$ cat src/rtl/cbus_arbiter.sv
// cbus_arbiter: merges the core's instruction-fetch bus and data bus onto one
// shared memory-bus master port with one transaction outstanding at a time.
// Data requests win arbitration. A starvation counter forces a fetch grant
// after STARVE_LIMIT consecutive data grants made while a fetch was waiting.
module cbus_arbiter #(
    parameter int STARVE_LIMIT = 4
) (
    input  logic        clk,
    input  logic        reset,
    input  logic        i_valid,
    input  logic [63:0] i_addr,
    output logic        i_data_ok,
    output logic [31:0] i_data,
    input  logic        d_valid,
    input  logic [63:0] d_addr,
    input  logic [2:0]  d_size,
    input  logic [7:0]  d_strobe,
    input  logic [63:0] d_wdata,
    output logic        d_addr_ok,
    output logic        d_data_ok,
    output logic [63:0] d_rdata,
    output logic        c_valid,
    output logic        c_is_write,
    output logic [63:0] c_addr,
    output logic [2:0]  c_size,
    output logic [7:0]  c_strobe,
    output logic [63:0] c_wdata,
    input  logic        c_ready,
    input  logic        c_last,
    input  logic [63:0] c_rdata
);

    localparam int CNT_W = $clog2(STARVE_LIMIT + 1);
    localparam logic [CNT_W-1:0] STARVE_MAX = CNT_W'(STARVE_LIMIT);

    typedef enum logic [1:0] {
        IDLE = 2'd0,
        REQ  = 2'd1,
        RESP = 2'd2
    } state_t;

    state_t            state_reg, state_next;
    logic              owner_reg, owner_next;        // 1 = dbus owns the bus
    logic [CNT_W-1:0]  starve_cnt_reg, starve_cnt_next;
    logic              c_valid_reg, c_valid_next;
    logic              c_is_write_reg, c_is_write_next;
    logic [63:0]       c_addr_reg, c_addr_next;
    logic [2:0]        c_size_reg, c_size_next;
    logic [7:0]        c_strobe_reg, c_strobe_next;
    logic [63:0]       c_wdata_reg, c_wdata_next;
    logic              i_data_ok_reg, i_data_ok_next;
    logic [31:0]       i_data_reg, i_data_next;
    logic              d_ok_reg, d_ok_next;
    logic [63:0]       d_rdata_reg, d_rdata_next;

    // Data grant unless a waiting fetch has already been passed over STARVE_LIMIT times.
    logic grant_d;
    assign grant_d = d_valid && !(i_valid && (starve_cnt_reg == STARVE_MAX));

    // State and output registers; async reset abandons any bus transaction in flight.
    always_ff @(posedge clk or negedge reset) begin
        if (!reset) begin
            state_reg      <= IDLE;
            owner_reg      <= 1'b0;
            starve_cnt_reg <= '0;
            c_valid_reg    <= 1'b0;
            c_is_write_reg <= 1'b0;
            c_addr_reg     <= '0;
            c_size_reg     <= '0;
            c_strobe_reg   <= '0;
            c_wdata_reg    <= '0;
            i_data_ok_reg  <= 1'b0;
            i_data_reg     <= '0;
            d_ok_reg       <= 1'b0;
            d_rdata_reg    <= '0;
        end else begin
            state_reg      <= state_next;
            owner_reg      <= owner_next;
            starve_cnt_reg <= starve_cnt_next;
            c_valid_reg    <= c_valid_next;
            c_is_write_reg <= c_is_write_next;
            c_addr_reg     <= c_addr_next;
            c_size_reg     <= c_size_next;
            c_strobe_reg   <= c_strobe_next;
            c_wdata_reg    <= c_wdata_next;
            i_data_ok_reg  <= i_data_ok_next;
            i_data_reg     <= i_data_next;
            d_ok_reg       <= d_ok_next;
            d_rdata_reg    <= d_rdata_next;
        end
    end

    // Arbitration, request latching and response generation.
    always_comb begin
        state_next      = state_reg;
        owner_next      = owner_reg;
        starve_cnt_next = starve_cnt_reg;
        c_valid_next    = c_valid_reg;
        c_is_write_next = c_is_write_reg;
        c_addr_next     = c_addr_reg;
        c_size_next     = c_size_reg;
        c_strobe_next   = c_strobe_reg;
        c_wdata_next    = c_wdata_reg;
        // Response outputs are single-cycle pulses; zero whenever not being set.
        i_data_ok_next  = 1'b0;
        i_data_next     = '0;
        d_ok_next       = 1'b0;
        d_rdata_next    = '0;

        case (state_reg)
            IDLE: begin
                if (grant_d) begin
                    state_next      = REQ;
                    owner_next      = 1'b1;
                    c_valid_next    = 1'b1;
                    c_is_write_next = |d_strobe;
                    c_addr_next     = d_addr;
                    c_size_next     = d_size;
                    c_strobe_next   = d_strobe;
                    c_wdata_next    = d_wdata;
                    if (i_valid) begin
                        if (starve_cnt_reg != STARVE_MAX) begin
                            starve_cnt_next = starve_cnt_reg + 1'b1;
                        end
                    end else begin
                        starve_cnt_next = '0;
                    end
                end else if (i_valid) begin
                    state_next      = REQ;
                    owner_next      = 1'b0;
                    c_valid_next    = 1'b1;
                    c_is_write_next = 1'b0;
                    c_addr_next     = i_addr;
                    c_size_next     = 3'b010;
                    c_strobe_next   = 8'h00;
                    c_wdata_next    = '0;
                    starve_cnt_next = '0;
                end
            end
            REQ: begin
                // Intermediate beats (ready without last) are discarded.
                if (c_ready && c_last) begin
                    state_next   = RESP;
                    c_valid_next = 1'b0;
                    if (owner_reg) begin
                        d_ok_next    = 1'b1;
                        d_rdata_next = c_rdata;
                    end else begin
                        i_data_ok_next = 1'b1;
                        i_data_next    = c_addr_reg[2] ? c_rdata[63:32] : c_rdata[31:0];
                    end
                end
            end
            RESP: begin
                // Requests ignored here so the master sees its pulse before re-arbitration.
                state_next = IDLE;
            end
            default: begin
                state_next = IDLE;
            end
        endcase
    end

    assign c_valid    = c_valid_reg;
    assign c_is_write = c_is_write_reg;
    assign c_addr     = c_addr_reg;
    assign c_size     = c_size_reg;
    assign c_strobe   = c_strobe_reg;
    assign c_wdata    = c_wdata_reg;
    assign i_data_ok  = i_data_ok_reg;
    assign i_data     = i_data_reg;
    assign d_addr_ok  = d_ok_reg;
    assign d_data_ok  = d_ok_reg;
    assign d_rdata    = d_rdata_reg;

endmodule
$ cat config.mk
export PLATFORM = ihp-sg13g2
export DESIGN_NAME = cbus_arbiter
export DESIGN_NICKNAME = d
export VERILOG_FILES = /design/src/rtl/cbus_arbiter.sv
export SDC_FILE = /design/constraint.sdc
export NUM_CORES = 1
export LEC_CHECK = 0
export BUFFER_PORTS_ARGS = -buffer_cell sg13g2_buf_1
export CAP_MARGIN = 20
export CORE_MARGIN = 22
export CORE_UTILIZATION = 45
export CTS_CLUSTER_SIZE = 6
export DETAILED_ROUTE_END_ITERATION = 10
export GPL_ROUTABILITY_DRIVEN = 0
export HOLD_SLACK_MARGIN = 0.15
export PLACE_DENSITY = 0.81
export SETUP_SLACK_MARGIN = 0.02
export SLEW_MARGIN = 40
export SYNTH_ARGS = -nofsm -noshare
export SYNTH_HDL_FRONTEND = slang
export SYNTH_SLANG_ARGS = --single-unit
$ cat constraint.sdc
create_clock -name clk -period 1.3 [get_ports clk]
set_input_delay 0.065 -clock clk [delete_from_list [all_inputs] [get_ports clk]]
set_output_delay 0.065 -clock clk [all_outputs]
set_load 0.02 [all_outputs]
$ cat ihp-sg13g2_excerpts/config.mk
# Some lines of ihp-sg13g2/config.mk
# The design's config.mk overrides what is set with ?=.
export DONT_USE_CELLS += \
sg13g2_lgcp_1 \
sg13g2_sighold \
sg13g2_slgcp_1 \
sg13g2_dfrbp_2
export IO_PLACER_V ?= Metal2
export IO_PLACER_H ?= Metal3
export CORE_MARGIN ?= 17.5
export PLACE_DENSITY ?= 0.65
export MIN_ROUTING_LAYER    ?= Metal2
export MAX_ROUTING_LAYER    ?= Metal5
$ cat ihp-sg13g2_excerpts/tech.lef
# Some lines of ihp-sg13g2/lef/sg13g2_tech.lef
LAYER Metal1
  TYPE ROUTING ;
  DIRECTION HORIZONTAL ;
  PITCH 0.42 ;
  WIDTH 0.16 ;
END Metal1
LAYER Metal2
  TYPE ROUTING ;
  DIRECTION VERTICAL ;
  PITCH 0.48 ;
  WIDTH 0.20 ;
END Metal2
LAYER Metal3
  TYPE ROUTING ;
  DIRECTION HORIZONTAL ;
  PITCH 0.42 ;
  WIDTH 0.20 ;
END Metal3
LAYER Metal4
  TYPE ROUTING ;
  DIRECTION VERTICAL ;
  PITCH 0.48 ;
  WIDTH 0.20 ;
END Metal4
LAYER Metal5
  TYPE ROUTING ;
  DIRECTION HORIZONTAL ;
  PITCH 0.42 ;
  WIDTH 0.20 ;
END Metal5
# Some lines of ihp-sg13g2/lef/sg13g2_stdcell.lef
SITE CoreSite
  CLASS CORE ;
  SIZE 0.48 BY 3.78 ;
END CoreSite
$ cat ihp-sg13g2_excerpts/setRC.tcl
# Some lines of ihp-sg13g2/setRC.tcl
# Resistance in kohm and capacitance in pF, per um of wire. Final timing uses extracted values instead.
set_layer_rc -layer Metal2 -resistance 2.53519E-03 -capacitance 1.69121E-04
set_layer_rc -layer Metal3 -resistance 1.54329E-03 -capacitance 1.82832E-04
set_layer_rc -layer Metal4 -resistance 6.31424E-04 -capacitance 1.66454E-04
set_layer_rc -layer Metal5 -resistance 6.84051E-04 -capacitance 8.57431E-05
set_wire_rc -signal -resistance 2.07259E-03 -capacitance 1.73072E-04
set_wire_rc -clock -resistance 2.48603E-03 -capacitance 1.44812E-04
$ cat ihp-sg13g2_excerpts/cells.lib
/* Parts of the Liberty data used for synthesis and timing (excerpt, values as in the source).
   Cells: for some kinds of gate, the type with the most total area after synthesis of run 1. It
   also covers part of the worst setup path after layout of run 1. Delay tables are given for some
   arcs of that path, cut to the rows and columns near its slews and loads. Where several tables fit
   an arc's edges, the slowest sets its delay; tables that set no delay on this path are left out.
   Other cells, attributes and tables are omitted. */
/* ihp-sg13g2/lib/sg13g2_stdcell_typ_1p20V_25C.lib */
library (sg13g2_stdcell_typ_1p20V_25C) {
  delay_model : table_lookup;
  capacitive_load_unit (1,pf);
  leakage_power_unit : "1pW";
  time_unit : "1ns";
  voltage_unit : "1V";
  nom_temperature : 25;
  nom_voltage : 1.2;
  operating_conditions (sg13g2_stdcell_typ_1p20V_25C) {
    process : 1;
    temperature : 25;
    voltage : 1.2;
  }
  lu_table_template (TIMING_DELAY_7x7ds1) {
    variable_1 : input_net_transition;
    variable_2 : total_output_net_capacitance;
  }
  cell (sg13g2_and2_1) {
    area : 9.072;
    cell_leakage_power : 137.61;
    pin (X) {
      direction : "output";
      function : "(A*B)";
    }
    pin (A) {
      direction : "input";
      capacitance : 0.00254256;
    }
    pin (B) {
      direction : "input";
      capacitance : 0.00253612;
    }
  }
  cell (sg13g2_buf_1) {
    area : 7.2576;
    pin (X) {
      direction : "output";
      function : "A";
      timing () {
        related_pin : "A";
        timing_sense : positive_unate;
        timing_type : combinational;
        cell_rise (TIMING_DELAY_7x7ds1) {
          index_1 ("0.0186, 0.0966, 0.174");
          index_2 ("0.001, 0.0234, 0.039");
          values ( \
            "0.0497009, 0.115315, 0.158891", \
            "0.0829743, 0.149228, 0.192875", \
            "0.103788, 0.170779, 0.214343" \
          );
        }
      }
    }
    pin (A) {
      direction : "input";
      capacitance : 0.00226339;
    }
  }
  cell (sg13g2_buf_8) {
    area : 23.5872;
    pin (X) {
      direction : "output";
      function : "A";
      timing () {
        related_pin : "A";
        timing_sense : positive_unate;
        timing_type : combinational;
        cell_rise (TIMING_DELAY_7x7ds1) {
          index_1 ("0.0186, 0.0966, 0.174");
          index_2 ("0.001, 0.1872");
          values ( \
            "0.0558704, 0.128711", \
            "0.0936785, 0.167695", \
            "0.118276, 0.194256" \
          );
        }
      }
    }
    pin (A) {
      direction : "input";
      capacitance : 0.00856578;
    }
  }
  cell (sg13g2_dfrbpq_1) {
    area : 48.9888;
    cell_leakage_power : 510.516;
    pin (Q) {
      direction : "output";
      function : "IQ";
    }
    pin (CLK) {
      direction : "input";
      capacitance : 0.00276968;
    }
    pin (D) {
      direction : "input";
      capacitance : 0.00141962;
    }
    pin (RESET_B) {
      direction : "input";
      capacitance : 0.00508666;
    }
    ff (IQ,IQN) {
      clear : "RESET_B'";
      clocked_on : "CLK";
      next_state : "D";
    }
  }
  cell (sg13g2_dlygate4sd3_1) {
    area : 16.3296;
    pin (X) {
      direction : "output";
      function : "A";
      timing () {
        related_pin : "A";
        timing_sense : positive_unate;
        timing_type : combinational;
        cell_rise (TIMING_DELAY_7x7ds1) {
          index_1 ("0.0186, 0.0966");
          index_2 ("0.001, 0.0234");
          values ( \
            "0.345051, 0.422955", \
            "0.385669, 0.463611" \
          );
        }
      }
    }
    pin (A) {
      direction : "input";
      capacitance : 0.00150175;
    }
  }
  cell (sg13g2_mux2_1) {
    area : 18.144;
    cell_leakage_power : 246.339;
    pin (X) {
      direction : "output";
      function : "(!S*A0)+(S*A1)";
      timing () {
        related_pin : "S";
        timing_sense : negative_unate;
        timing_type : combinational;
        when : "(A0 * !A1)";
        cell_fall (TIMING_DELAY_7x7ds1) {
          index_1 ("0.0186, 0.0966");
          index_2 ("0.001, 0.0234");
          values ( \
            "0.138607, 0.204684", \
            "0.171992, 0.237997" \
          );
        }
      }
    }
    pin (A0) {
      direction : "input";
      capacitance : 0.00278055;
    }
    pin (A1) {
      direction : "input";
      capacitance : 0.00288461;
    }
    pin (S) {
      direction : "input";
      capacitance : 0.00505031;
    }
  }
  cell (sg13g2_mux2_2) {
    area : 19.9584;
    pin (X) {
      direction : "output";
      function : "(!S*A0)+(S*A1)";
      timing () {
        related_pin : "A0";
        timing_sense : positive_unate;
        timing_type : combinational;
        cell_fall (TIMING_DELAY_7x7ds1) {
          index_1 ("0.0186, 0.0966");
          index_2 ("0.001, 0.0468, 0.078");
          values ( \
            "0.117344, 0.205617, 0.244768", \
            "0.150593, 0.239095, 0.278648" \
          );
        }
      }
    }
    pin (A0) {
      direction : "input";
      capacitance : 0.00277208;
    }
    pin (A1) {
      direction : "input";
      capacitance : 0.00287527;
    }
    pin (S) {
      direction : "input";
      capacitance : 0.00504218;
    }
  }
  cell (sg13g2_nand2b_2) {
    area : 14.5152;
    pin (Y) {
      direction : "output";
      function : "!(!A_N*B)";
      timing () {
        related_pin : "B";
        timing_sense : negative_unate;
        timing_type : combinational;
        cell_fall (TIMING_DELAY_7x7ds1) {
          index_1 ("0.0186, 0.0966");
          index_2 ("0.001, 0.0468");
          values ( \
            "0.0274965, 0.129096", \
            "0.0485484, 0.170376" \
          );
        }
      }
    }
    pin (A_N) {
      direction : "input";
      capacitance : 0.00219968;
    }
    pin (B) {
      direction : "input";
      capacitance : 0.00561566;
    }
  }
  cell (sg13g2_o21ai_1) {
    area : 9.072;
    cell_leakage_power : 126.64;
    pin (Y) {
      direction : "output";
      function : "!((A1+A2)*B1)";
      timing () {
        related_pin : "A2";
        timing_sense : negative_unate;
        timing_type : combinational;
        cell_rise (TIMING_DELAY_7x7ds1) {
          index_1 ("0.0186, 0.0966, 0.174");
          index_2 ("0.001, 0.0234, 0.039");
          values ( \
            "0.0584838, 0.216364, 0.323736", \
            "0.0878974, 0.251992, 0.359716", \
            "0.108542, 0.286795, 0.394957" \
          );
        }
      }
    }
    pin (A1) {
      direction : "input";
      capacitance : 0.00337155;
    }
    pin (A2) {
      direction : "input";
      capacitance : 0.0033406;
    }
    pin (B1) {
      direction : "input";
      capacitance : 0.00320963;
    }
  }
}
Cells and area after synthesis of run 1, for the excerpt's cell types
instances and area
  library cell      count  total area (µm²)
  dfrbpq_1          245    12,002.3
  mux2_1            128    2,322.4
  o21ai_1           83     753.0
  and2_1            67     607.8
  buf_8             11     259.5
  buf_1             17     123.4
  mux2_2            1      20.0
  nand2b_2          1      14.5
  other types (15)  298    2,661.7
  total             851    18,764.5

Slew, load and delay along the final worst setup path of run 1
Loads are pin plus wire capacitance. Wire resistance can move a delay away from a plain table lookup.

launch
  kind = input -> register
  input arrival = 0.0650 ns

arc by arc
  library cell   timing arc  edges         wire delay to the input (ns)  input slew (ns)  load (pF)  cell delay (ns)
  dlygate4sd3_1  A -> X      rise -> rise  0.0001                        0.0001           0.0090     0.3631
  buf_1          A -> X      rise -> rise  0.0002                        0.0558           0.0152     0.1073
  nand2b_2       B -> Y      rise -> fall  0.0002                        0.0702           0.0083     0.0596
  o21ai_1        A2 -> Y     fall -> rise  0.0001                        0.0448           0.0115     0.1433
  buf_8          A -> X      rise -> rise  0.0002                        0.1450           0.0727     0.1368
  buf_8          A -> X      rise -> rise  0.0023                        0.0522           0.0292     0.0832
  buf_8          A -> X      rise -> rise  0.0003                        0.0287           0.0619     0.0843
  mux2_1         S -> X      rise -> fall  0.0008                        0.0427           0.0198     0.2038
  mux2_2         A0 -> X     fall -> fall  0.0009                        0.0858           0.0154     0.1736

end of the path
  arrival time = 1.4255 ns
  required time = 1.4824 ns
  setup slack = 0.0569 ns

==> metrics.log, run 1 <==
INFO  metric result_of_the_run = completed
INFO  metric multi_input_area = 5267 um^2
INFO  metric detail_route.wirelength = 70.55 mm
INFO  metric routed_len_inst = 39.50 um
INFO  metric synth.cell_area = 18,760 um^2
INFO  metric ir_drop = 22.07 mV
INFO  metric firstDrtPassIters = 5
INFO  metric critical_path.reg2reg.endpoint = c_addr[35]
INFO  metric crit_chain = dlygate4sd3_1, buf_1, nand2b_2, o21ai_1, buf_8, buf_8, buf_8, mux2_1, mux2_2
INFO  metric worstHoldStart = c_wdata[8]
INFO  metric nFillCells = 1,424
INFO  metric slew_viol_final = 0
INFO  metric core.rowCount = 53
INFO  metric cts_root_buf = buf_8
INFO  metric synth_cells = 851
INFO  metric finalPower = 31.07 mW
INFO  metric timing.clock.skew = 0.01477 ns
INFO  metric fmaxAchievable = 0.8044 GHz
INFO  metric routed_via_density = 6.208
INFO  metric antenna-diode-count = 0
INFO  metric num_vias = 11,087
INFO  metric post_dp_cell_area = 22,730 um^2
INFO  metric place.port_buffers = 512
INFO  metric number_of_antenna_violations_at_the_first_check_in_global_routing = 0
INFO  metric max_root_sink_buffers = 3
INFO  metric groute.usage.overall = 14.59%
INFO  metric clkLatencyLatePin = 0.32 ns
INFO  metric cts.clk_slew.worst_paths = 0.02 ns
INFO  metric cts_buffer_count = 50
INFO  metric clock_sinks = 245
INFO  metric seq_area_frac_synth = 63.96%
INFO  metric critPathCaptureType = flop
INFO  metric timing_worst_setup_path_type = in -> reg
INFO  metric top_ports = 513
INFO  metric grt_setup_unrepaired = true
INFO  metric critPathMaxFanout = 7
INFO  metric ant_nets = 0
INFO  metric startpoint_type = primary input
INFO  metric htreeDepth = 3
INFO  metric postSynthNetCount = 1,124
INFO  metric x_dimension_of_the_die = 248.2 um
INFO  metric hp-class = reg -> reg
INFO  metric place_hpwl = 42.37 mm
INFO  metric grt_first_pass_wirelength = 98.04 mm
INFO  metric grt_overflow = 0
INFO  metric grt_pass1_vias = 10,734
INFO  metric hold_end = c_wdata[8]
INFO  metric nNetsFinal = 2,053
INFO  metric finalHoldViolCount = 0
INFO  metric yosys.cell_types.count = 23
INFO  metric floorplan.die.height = 248.2 um
INFO  metric total_leakage_power = 1046 nW
INFO  metric worst-r2r-setup-slack = 0.06 ns
INFO  metric setup_violation_total_in_the_final_timing_report = 0
INFO  metric setup_total_negative_slack = 0 ns
INFO  metric slowest_stage = dlygate4sd3_1
INFO  metric mostFrequentLayoutCell = buf_1
INFO  metric layout_common_cells = buf_1, dlygate4sd3_1, dfrbpq_1, mux2_1, o21ai_1
INFO  metric cp_data_arrival_time = 1.43 ns
INFO  metric number_of_stages_on_the_worst_hold_path = 2
INFO  metric start_util = 45.91%
INFO  metric ys_seq_elements = 245
INFO  metric final_min_period_over_clock_period = 95.62%
INFO  metric tightest_slew = 0.2789 ns
INFO  metric fanout_violations = 0
INFO  metric maximum_number_of_pins_on_one_net_before_global_route_repair = 9
INFO  metric drt_first_iter_violations = 1,287
INFO  metric power_density = 1045 nW/um^2
INFO  metric relative_max_transition_margin = 88.88%
INFO  metric yosys_warnings = 1
INFO  metric period_needed = 1.243 ns
INFO  metric drc = 0
INFO  metric design.core.area = 40,870 um^2
INFO  metric area.sequential = 12,010 um^2
INFO  metric critical_path.reg2reg.startpoint = starve_cnt_reg[1]
INFO  metric synth.avg_cell_area = 22.05 um^2
INFO  metric tap_cells = 0
INFO  metric die_area = 61,610 um^2
INFO  metric critical_path_required = 1.48 ns
INFO  metric cap_viol_max_count = 0
INFO  metric areaGrowthSynthToFinish = 58.50%
INFO  metric critical_path.most_common_cell = buf_8
INFO  metric worst_path_largest_cell_delay = 0.36 ns
INFO  metric tritoncts = built
INFO  metric share_of_post_route_cells_with_drive_strength_above_1 = 6.271%
INFO  metric r2r_cells = 7
INFO  metric final_cell_area = 29,740 um^2
==> cell usage after synthesis <==
library cell    n  area [um^2]
nor2_1         34        246.8
a21o_1          1        12.70
buf_1          17        123.4
nand2b_2        1        14.52
dfrbpq_1      245        12000
a21oi_1        34        308.4
inv_1          79        430.0
nor4_1          2        21.77
buf_4           1        14.52
nor2b_1        32        290.3
nor3_1          2        18.14
buf_8          11        259.5
o21ai_1        83        753.0
a22oi_1         1        10.85
or3_1           1        12.70
mux2_2          1        19.96
and2_1         67        607.8
buf_16         12        544.3
mux2_1        128         2322
nand2_1        81        587.9
buf_2          14        127.0
or2_1           1        9.072
nand2b_1        3        27.22
==> layout make-up <==
cell class | instances | area share (%)
sequential | 245 | 40.37
timing repair buffer | 932 | 32.42
multi-input combinational | 472 | 17.71
clock buffer | 57 | 8.034
inverter | 79 | 1.446
clock inverter | 1 | 0.01830
==> worst max path at each step <==
stage,from,endpoint,slack (ns),depth (start not counted)
after floorplan,starve_cnt_reg[0],c_addr[14],0.17,8
after global placement,state_reg[1],d_rdata[60],0.11,6
after detailed placement,starve_cnt_reg[1],c_addr[32],0.04,7
after CTS,starve_cnt_reg[1],c_addr[29],0.05,7
after global routing,starve_cnt_reg[1],c_addr[35],-0.03,7
final,i_valid,c_addr[35],0.06,9
==> logic make-up (layout without fill, tap and decap cells) <==
logic type | Yosys count | count (layout) | synth area share, %
AO/OA/AOI/OAI | 119 | 119 | 5.782
buffers and inverters | 134 | 1069 | 7.987
flip-flops | 245 | 245 | 63.96
multiplexers | 129 | 129 | 12.48
AND/OR/NAND/NOR | 224 | 224 | 9.785
==> layer usage <==
metal | wire, um | share of wire [%] | track usage, % | vias to the layer above
Metal1 | - | - | - | 4820
Metal5 | 95 | 0.13 | 0 | -
Metal3 | 28850 | 41 | 20.25 | 803
Metal4 | 6712 | 9.5 | 2.425 | 10
Metal2 | 34890 | 49 | 37.97 | 5454
==> worst max-delay path, delay by kind of cell <==
family | cells | cell delay (ns)
simple gates | 1 | 0.06
compound gates | 1 | 0.14
mux | 2 | 0.37
buf+inv | 5 | 0.77
==> report_power, final <==
part	internal, mW	switching [mW]	total, mW
clock	5.84	2.65	8.49
sequential	13.6	1.04	14.6
combinational	3.22	4.72	7.94
==> what timing repair did <==
action	CTS	global route
setup endpoints to repair	0	98
hold buffers	273	0
endpoints found under the hold margin	243	0
setup buffers	0	5
gates resized for setup	0	23
==> stage by stage <==
stage	setup WS [ns]	cells	hold slack, ns	util [%]
4_1_cts	0.04622	1781	0.2580	72.39
2_1_floorplan	0.1696	851	0.1515	-
5_1_grt	-0.02735	1786	0.2639	72.77
6_report	0.05690	1786	0.2781	72.77
3_3_place_gp	0.1056	1450	0.2221	55.62
3_5_place_dp	0.04285	1450	0.2220	55.62
No activity file was read; power rests on OpenSTA's default activity.
==> inputs of run 2 (changes only) <==
--- a/config.mk
+++ b/config.mk
@@ -8,12 +8,12 @@
 export BUFFER_PORTS_ARGS = -buffer_cell sg13g2_buf_1
 export CAP_MARGIN = 20
 export CORE_MARGIN = 22
-export CORE_UTILIZATION = 45
+export CORE_UTILIZATION = 46
 export CTS_CLUSTER_SIZE = 6
 export DETAILED_ROUTE_END_ITERATION = 10
 export GPL_ROUTABILITY_DRIVEN = 0
 export HOLD_SLACK_MARGIN = 0.15
-export PLACE_DENSITY = 0.81
+export PLACE_DENSITY = 0.83
 export SETUP_SLACK_MARGIN = 0.02
 export SLEW_MARGIN = 40
 export SYNTH_ARGS = -nofsm -noshare
==> metrics.log, run 2 (synthesis gave the netlist of run 1 again) <==
INFO  metric worst-path-buf-inv = 6
INFO  metric place_hpwl = 40.83 mm
INFO  metric r2r_cells = 8
INFO  metric share_of_post_route_cells_with_drive_strength_above_1 = 6.285%
INFO  metric areaGrowthSynthToFinish = 58.37%
INFO  metric htreeDepth = 3
INFO  metric x_dimension_of_the_die = 246.0 um
INFO  metric grt_pass1_vias = 10,971
INFO  metric timing.clock.skew = 0.01217 ns
INFO  metric antenna-diode-count = 0
INFO  metric worst-r2r-setup-slack = 0.04 ns
INFO  metric cts.clk_slew.worst_paths = 0.02 ns
INFO  metric routed_via_density = 6.194
INFO  metric nNetsFinal = 2,049
INFO  metric groute.usage.overall = 14.81%
INFO  metric post_dp_cell_area = 22,830 um^2
INFO  metric grt_overflow = 0
INFO  metric timing_worst_setup_path_type = in -> reg
INFO  metric slowest_stage = dlygate4sd3_1
INFO  metric setup_violation_total_in_the_final_timing_report = 0
INFO  metric final_min_period_over_clock_period = 97.94%
INFO  metric mostFrequentLayoutCell = buf_1
INFO  metric crit_family = buffers and inverters
INFO  metric grt_first_pass_wirelength = 98.84 mm
INFO  metric use_metal2 = 38.68%
INFO  metric floorplan.die.height = 246.0 um
INFO  metric die_area = 60,500 um^2
INFO  metric worst_path_largest_cell_delay = 0.37 ns
INFO  metric setup_total_negative_slack = 0 ns
INFO  metric tap_cells = 0
INFO  metric fanout_violations = 0
INFO  metric place.port_buffers = 512
INFO  metric critical_path_required = 1.49 ns
INFO  metric routed_len_inst = 39.22 um
INFO  metric cts_root_buf = buf_8
INFO  metric worstHoldStart = c_wdata[4]
INFO  metric worst_slack = 0.02678 ns
INFO  metric critPathMaxFanout = 6
INFO  metric core.rowCount = 53
INFO  metric period_needed = 1.273 ns
INFO  metric critical_path.reg2reg.endpoint = c_addr[63]
INFO  metric maximum_number_of_pins_on_one_net_before_global_route_repair = 9
INFO  metric firstDrtPassIters = 4
INFO  metric layout_common_cells = buf_1, dlygate4sd3_1, dfrbpq_1, mux2_1, o21ai_1
INFO  metric finalPower = 31.00 mW
INFO  metric globalRoutemetal4Util = 3.695%
INFO  metric dp_cells = 1,449
INFO  metric number_of_stages_on_the_worst_hold_path = 2
INFO  metric final_cell_area = 29,720 um^2
INFO  metric clock_sinks = 245
INFO  metric ant_nets = 0
INFO  metric gr-max-usage-layer = Metal2
INFO  metric cp_data_arrival_time = 1.47 ns
INFO  metric detail_route.wirelength = 69.89 mm
INFO  metric tritoncts = built
INFO  metric cts_buffer_count = 50
INFO  metric postLayoutCoreUtil = 73.58%
INFO  metric drc = 0
INFO  metric clkLatencyLatePin = 0.32 ns
INFO  metric hold_end = c_wdata[4]
INFO  metric slew_viol_final = 0
INFO  metric power_density = 1043 nW/um^2
INFO  metric cap_viol_max_count = 0
INFO  metric fin_worst_hold_slack = 0.2810 ns
INFO  metric tightest_slew = 0.2576 ns
INFO  metric max_root_sink_buffers = 3
INFO  metric number_of_antenna_violations_at_the_first_check_in_global_routing = 0
INFO  metric drt_first_iter_violations = 1,087
INFO  metric startpoint_type = primary input
INFO  metric grt.metal3_usage = 19.46%
INFO  metric start_util = 46.46%
INFO  metric ir_drop = 19.71 mV
INFO  metric critical_path.reg2reg.startpoint = starve_cnt_reg[0]
INFO  metric dp_worst_setup_slack = 0.02984 ns
INFO  metric top_ports = 513
INFO  metric total_leakage_power = 1021 nW
INFO  metric hp-class = reg -> reg
INFO  metric fmaxAchievable = 0.7854 GHz
INFO  metric crit_chain = dlygate4sd3_1, buf_1, nand2b_2, o21ai_1, buf_2, buf_8, buf_2, buf_1, mux2_1, mux2_1
INFO  metric result_of_the_run = completed
INFO  metric relative_max_transition_margin = 89.73%
INFO  metric nFillCells = 1,379
INFO  metric finalHoldViolCount = 0
INFO  metric stdcell_count = 1,782
INFO  metric grt_setup_unrepaired = true
INFO  metric design.core.area = 40,390 um^2
INFO  metric num_vias = 11,037
INFO  metric critPathCaptureType = flop
## run 2: worst max path at each step
stage                            from           to  slack [ns]  cells after the start
floorplan           starve_cnt_reg[0]   c_addr[14]        0.17                      8
global placement    starve_cnt_reg[0]  c_wdata[19]        0.09                      6
detailed placement  starve_cnt_reg[0]   c_addr[40]        0.03                      7
CTS                 starve_cnt_reg[0]   c_addr[40]        0.02                      7
global route        starve_cnt_reg[0]   c_addr[10]       0.002                      8
finish                        i_valid   c_addr[63]        0.03                     10
## run 2: metal layers
metal / wire length, um / vias to the layer above
Metal3: 26910 / 794
Metal4: 7468 / 2
Metal5: 13 / -
Metal1: - / 4831
Metal2: 35500 / 5410
## run 2: power by group
group / switching, mW / internal (mW)
Combinational: 4.67 / 3.21
Clock: 2.67 / 5.84
Sequential: 1.02 / 13.6
## run 2: worst register-to-register path, stage delays in order, from the launching register on
cell and delay, ns:
dfrbpq_1 0.18, nand2b_2 0.12, o21ai_1 0.10, buf_2 0.12
buf_8 0.10, buf_2 0.12, buf_1 0.10, mux2_1 0.19
mux2_1 0.13
## run 2: cell type report
cell class	instances	area [um^2]	area share, %
clock buffers	57	2390	8.041
clock inverters	1	5.443	0.01832
inverters	79	430.0	1.447
multi-input cells	472	5269	17.73
flip-flops and latches	245	12000	40.39
repair buffers	928	9622	32.38
## run 2: what timing repair did
action	4_1_cts	5_1_grt
endpoints found under the setup margin	0	89
resized for setup	0	9
endpoints found under the hold margin	249	0
hold buffers	273	0
setup buffers	0	2
==> inputs of run 3 (changes only) <==
--- a/config.mk
+++ b/config.mk
@@ -7,13 +7,15 @@
 export LEC_CHECK = 0
 export BUFFER_PORTS_ARGS = -buffer_cell sg13g2_buf_1
 export CAP_MARGIN = 20
+export CELL_PAD_IN_SITES_DETAIL_PLACEMENT = 0
+export CELL_PAD_IN_SITES_GLOBAL_PLACEMENT = 1
 export CORE_MARGIN = 22
-export CORE_UTILIZATION = 46
+export CORE_UTILIZATION = 38
 export CTS_CLUSTER_SIZE = 6
 export DETAILED_ROUTE_END_ITERATION = 10
 export GPL_ROUTABILITY_DRIVEN = 0
 export HOLD_SLACK_MARGIN = 0.15
-export PLACE_DENSITY = 0.83
+export PLACE_DENSITY = 0.86
 export SETUP_SLACK_MARGIN = 0.02
 export SLEW_MARGIN = 40
 export SYNTH_ARGS = -nofsm -noshare
==> metrics.log, run 3 (synthesis gave the netlist of run 1 again) <==
INFO  metric clkLatencyLatePin = 0.32 ns
INFO  metric routed_via_density = 5.712
INFO  metric critical_path.reg2reg.startpoint = starve_cnt_reg[2]
INFO  metric fin_worst_hold_slack = 0.1800 ns
INFO  metric nNetsFinal = 2,047
INFO  metric place.port_buffers = 512
INFO  metric nFillCells = 2,163
INFO  metric timing_worst_setup_path_type = reg -> reg
INFO  metric hp-class = in -> async
INFO  metric power_density = 1027 nW/um^2
INFO  metric cts_buffer_count = 50
INFO  metric critical_path_required = 1.48 ns
INFO  metric cap_viol_max_count = 0
INFO  metric critPathCaptureType = flop
INFO  metric startpoint_type = flop
INFO  metric fmaxAchievable = 0.8198 GHz
INFO  metric post_dp_cell_area = 22,770 um^2
INFO  metric grt_first_pass_wirelength = 89.29 mm
INFO  metric antenna-diode-count = 0
INFO  metric place_hpwl = 41.48 mm
INFO  metric critical_path.reg2reg.endpoint = c_wdata[17]
INFO  metric worst-r2r-setup-slack = 0.08 ns
INFO  metric grt_pass1_vias = 10,543
INFO  metric tritoncts = built
INFO  metric setup_violation_total_in_the_final_timing_report = 0
INFO  metric layout_common_cells = buf_1, dlygate4sd3_1, dfrbpq_1, mux2_1, o21ai_1
INFO  metric design.core.area = 48,620 um^2
INFO  metric relative_max_transition_margin = 90.21%
INFO  metric cp_data_arrival_time = 1.40 ns
INFO  metric core.rowCount = 58
INFO  metric htreeDepth = 3
INFO  metric ant_nets = 0
INFO  metric die_area = 70,870 um^2
INFO  metric cts_root_buf = buf_8
INFO  metric number_of_antenna_violations_at_the_first_check_in_global_routing = 0
INFO  metric finalHoldViolCount = 0
INFO  metric slew_viol_final = 0
INFO  metric start_util = 38.60%
INFO  metric period_needed = 1.220 ns
INFO  metric num_vias = 10,167
INFO  metric tightest_slew = 0.2454 ns
INFO  metric final_cell_area = 29,680 um^2
INFO  metric timing.clock.skew = 0.01266 ns
INFO  metric result_of_the_run = completed
INFO  metric grt_setup_unrepaired = true
INFO  metric groute.usage.overall = 11.41%
INFO  metric share_of_post_route_cells_with_drive_strength_above_1 = 6.404%
INFO  metric final_min_period_over_clock_period = 93.83%
INFO  metric total_leakage_power = 1507 nW
INFO  metric cts.clk_slew.worst_paths = 0.02 ns
INFO  metric tap_cells = 0
INFO  metric fanout_violations = 0
INFO  metric clock_sinks = 245
INFO  metric max_root_sink_buffers = 3
INFO  metric routed_len_inst = 35.80 um
INFO  metric drc = 0
INFO  metric grt_overflow = 0
INFO  metric mostFrequentLayoutCell = buf_1
INFO  metric setup_total_negative_slack = 0 ns
INFO  metric top_ports = 513
INFO  metric areaGrowthSynthToFinish = 58.19%
INFO  metric drt_first_iter_violations = 666
INFO  metric firstDrtPassIters = 4
INFO  metric maximum_number_of_pins_on_one_net_before_global_route_repair = 9
INFO  metric critPathMaxFanout = 8
INFO  metric detail_route.wirelength = 63.73 mm
INFO  metric ir_drop = 34.30 mV
INFO  metric x_dimension_of_the_die = 266.2 um
INFO  metric r2r_cells = 7
INFO  metric floorplan.die.height = 266.2 um
INFO  metric finalPower = 30.49 mW
-- run 3: through the flow --
| step | utilization, % | instances | setup slack (ns) |
|---|---|---|---|
| after global routing | 61.05 | 1780 | 0.002773 |
| after floorplan | - | 851 | 0.1696 |
| after global placement | 46.84 | 1448 | 0.05493 |
| final | 61.05 | 1780 | 0.08019 |
| after detailed placement | 46.84 | 1448 | 0.03756 |
| after CTS | 60.95 | 1780 | 0.05954 |
-- run 3: worst max-delay path, stage by stage (launching register included) --
cell and delay, ns:
dfrbpq_2 0.20, nand2b_1 0.07, o21ai_1 0.16, buf_1 0.12, or3_1 0.11, buf_2 0.15, buf_1 0.20, o21ai_1 0.09
-- run 3: worst max path at each step --
stage                           start          end  slack (ns)
CTS                 starve_cnt_reg[2]   c_addr[32]        0.06
finish              starve_cnt_reg[2]  c_wdata[17]        0.08
floorplan           starve_cnt_reg[0]   c_addr[14]        0.17
global route        starve_cnt_reg[2]  c_wdata[18]       0.003
global placement    starve_cnt_reg[2]   c_addr[24]        0.05
detailed placement       state_reg[1]    i_data[3]        0.04
-- run 3: metal layers --
layer / part of all wire (%) / vias to the layer above / routed length, um / track usage, %
Metal5: 0.0016 / - / 1 / 0
Metal3: 43 / 473 / 27650 / 17.13
Metal4: 6.4 / 2 / 4056 / 1.363
Metal1: - / 4811 / - / -
Metal2: 50 / 4881 / 32020 / 28.53
-- run 3: repair_timing --
action,in CTS,in global routing
setup endpoints to repair,1,35
gates resized for setup,0,9
pin swaps,0,1
cloned,0,0
hold buffers,272,0
setup buffers,2,0
endpoints found under the hold margin,243,0
-- run 3: power breakdown --
part / internal (mW) / switching, mW
Combinational: 3.22 / 4.38
Sequential: 13.6 / 0.906
Clock: 5.83 / 2.55
Total: 22.7 / 7.84
-- run 3: final cells by class --
cell class / count / area, um^2 / area share, %
Timing Repair Buffer: 926 / 9591 / 32.31
Clock buffer: 57 / 2390 / 8.050
Multi-Input combinational cell: 472 / 5264 / 17.73
Clock inverter: 1 / 5.443 / 0.01834
Inverter: 79 / 430.0 / 1.449
Sequential cell: 245 / 12000 / 40.44
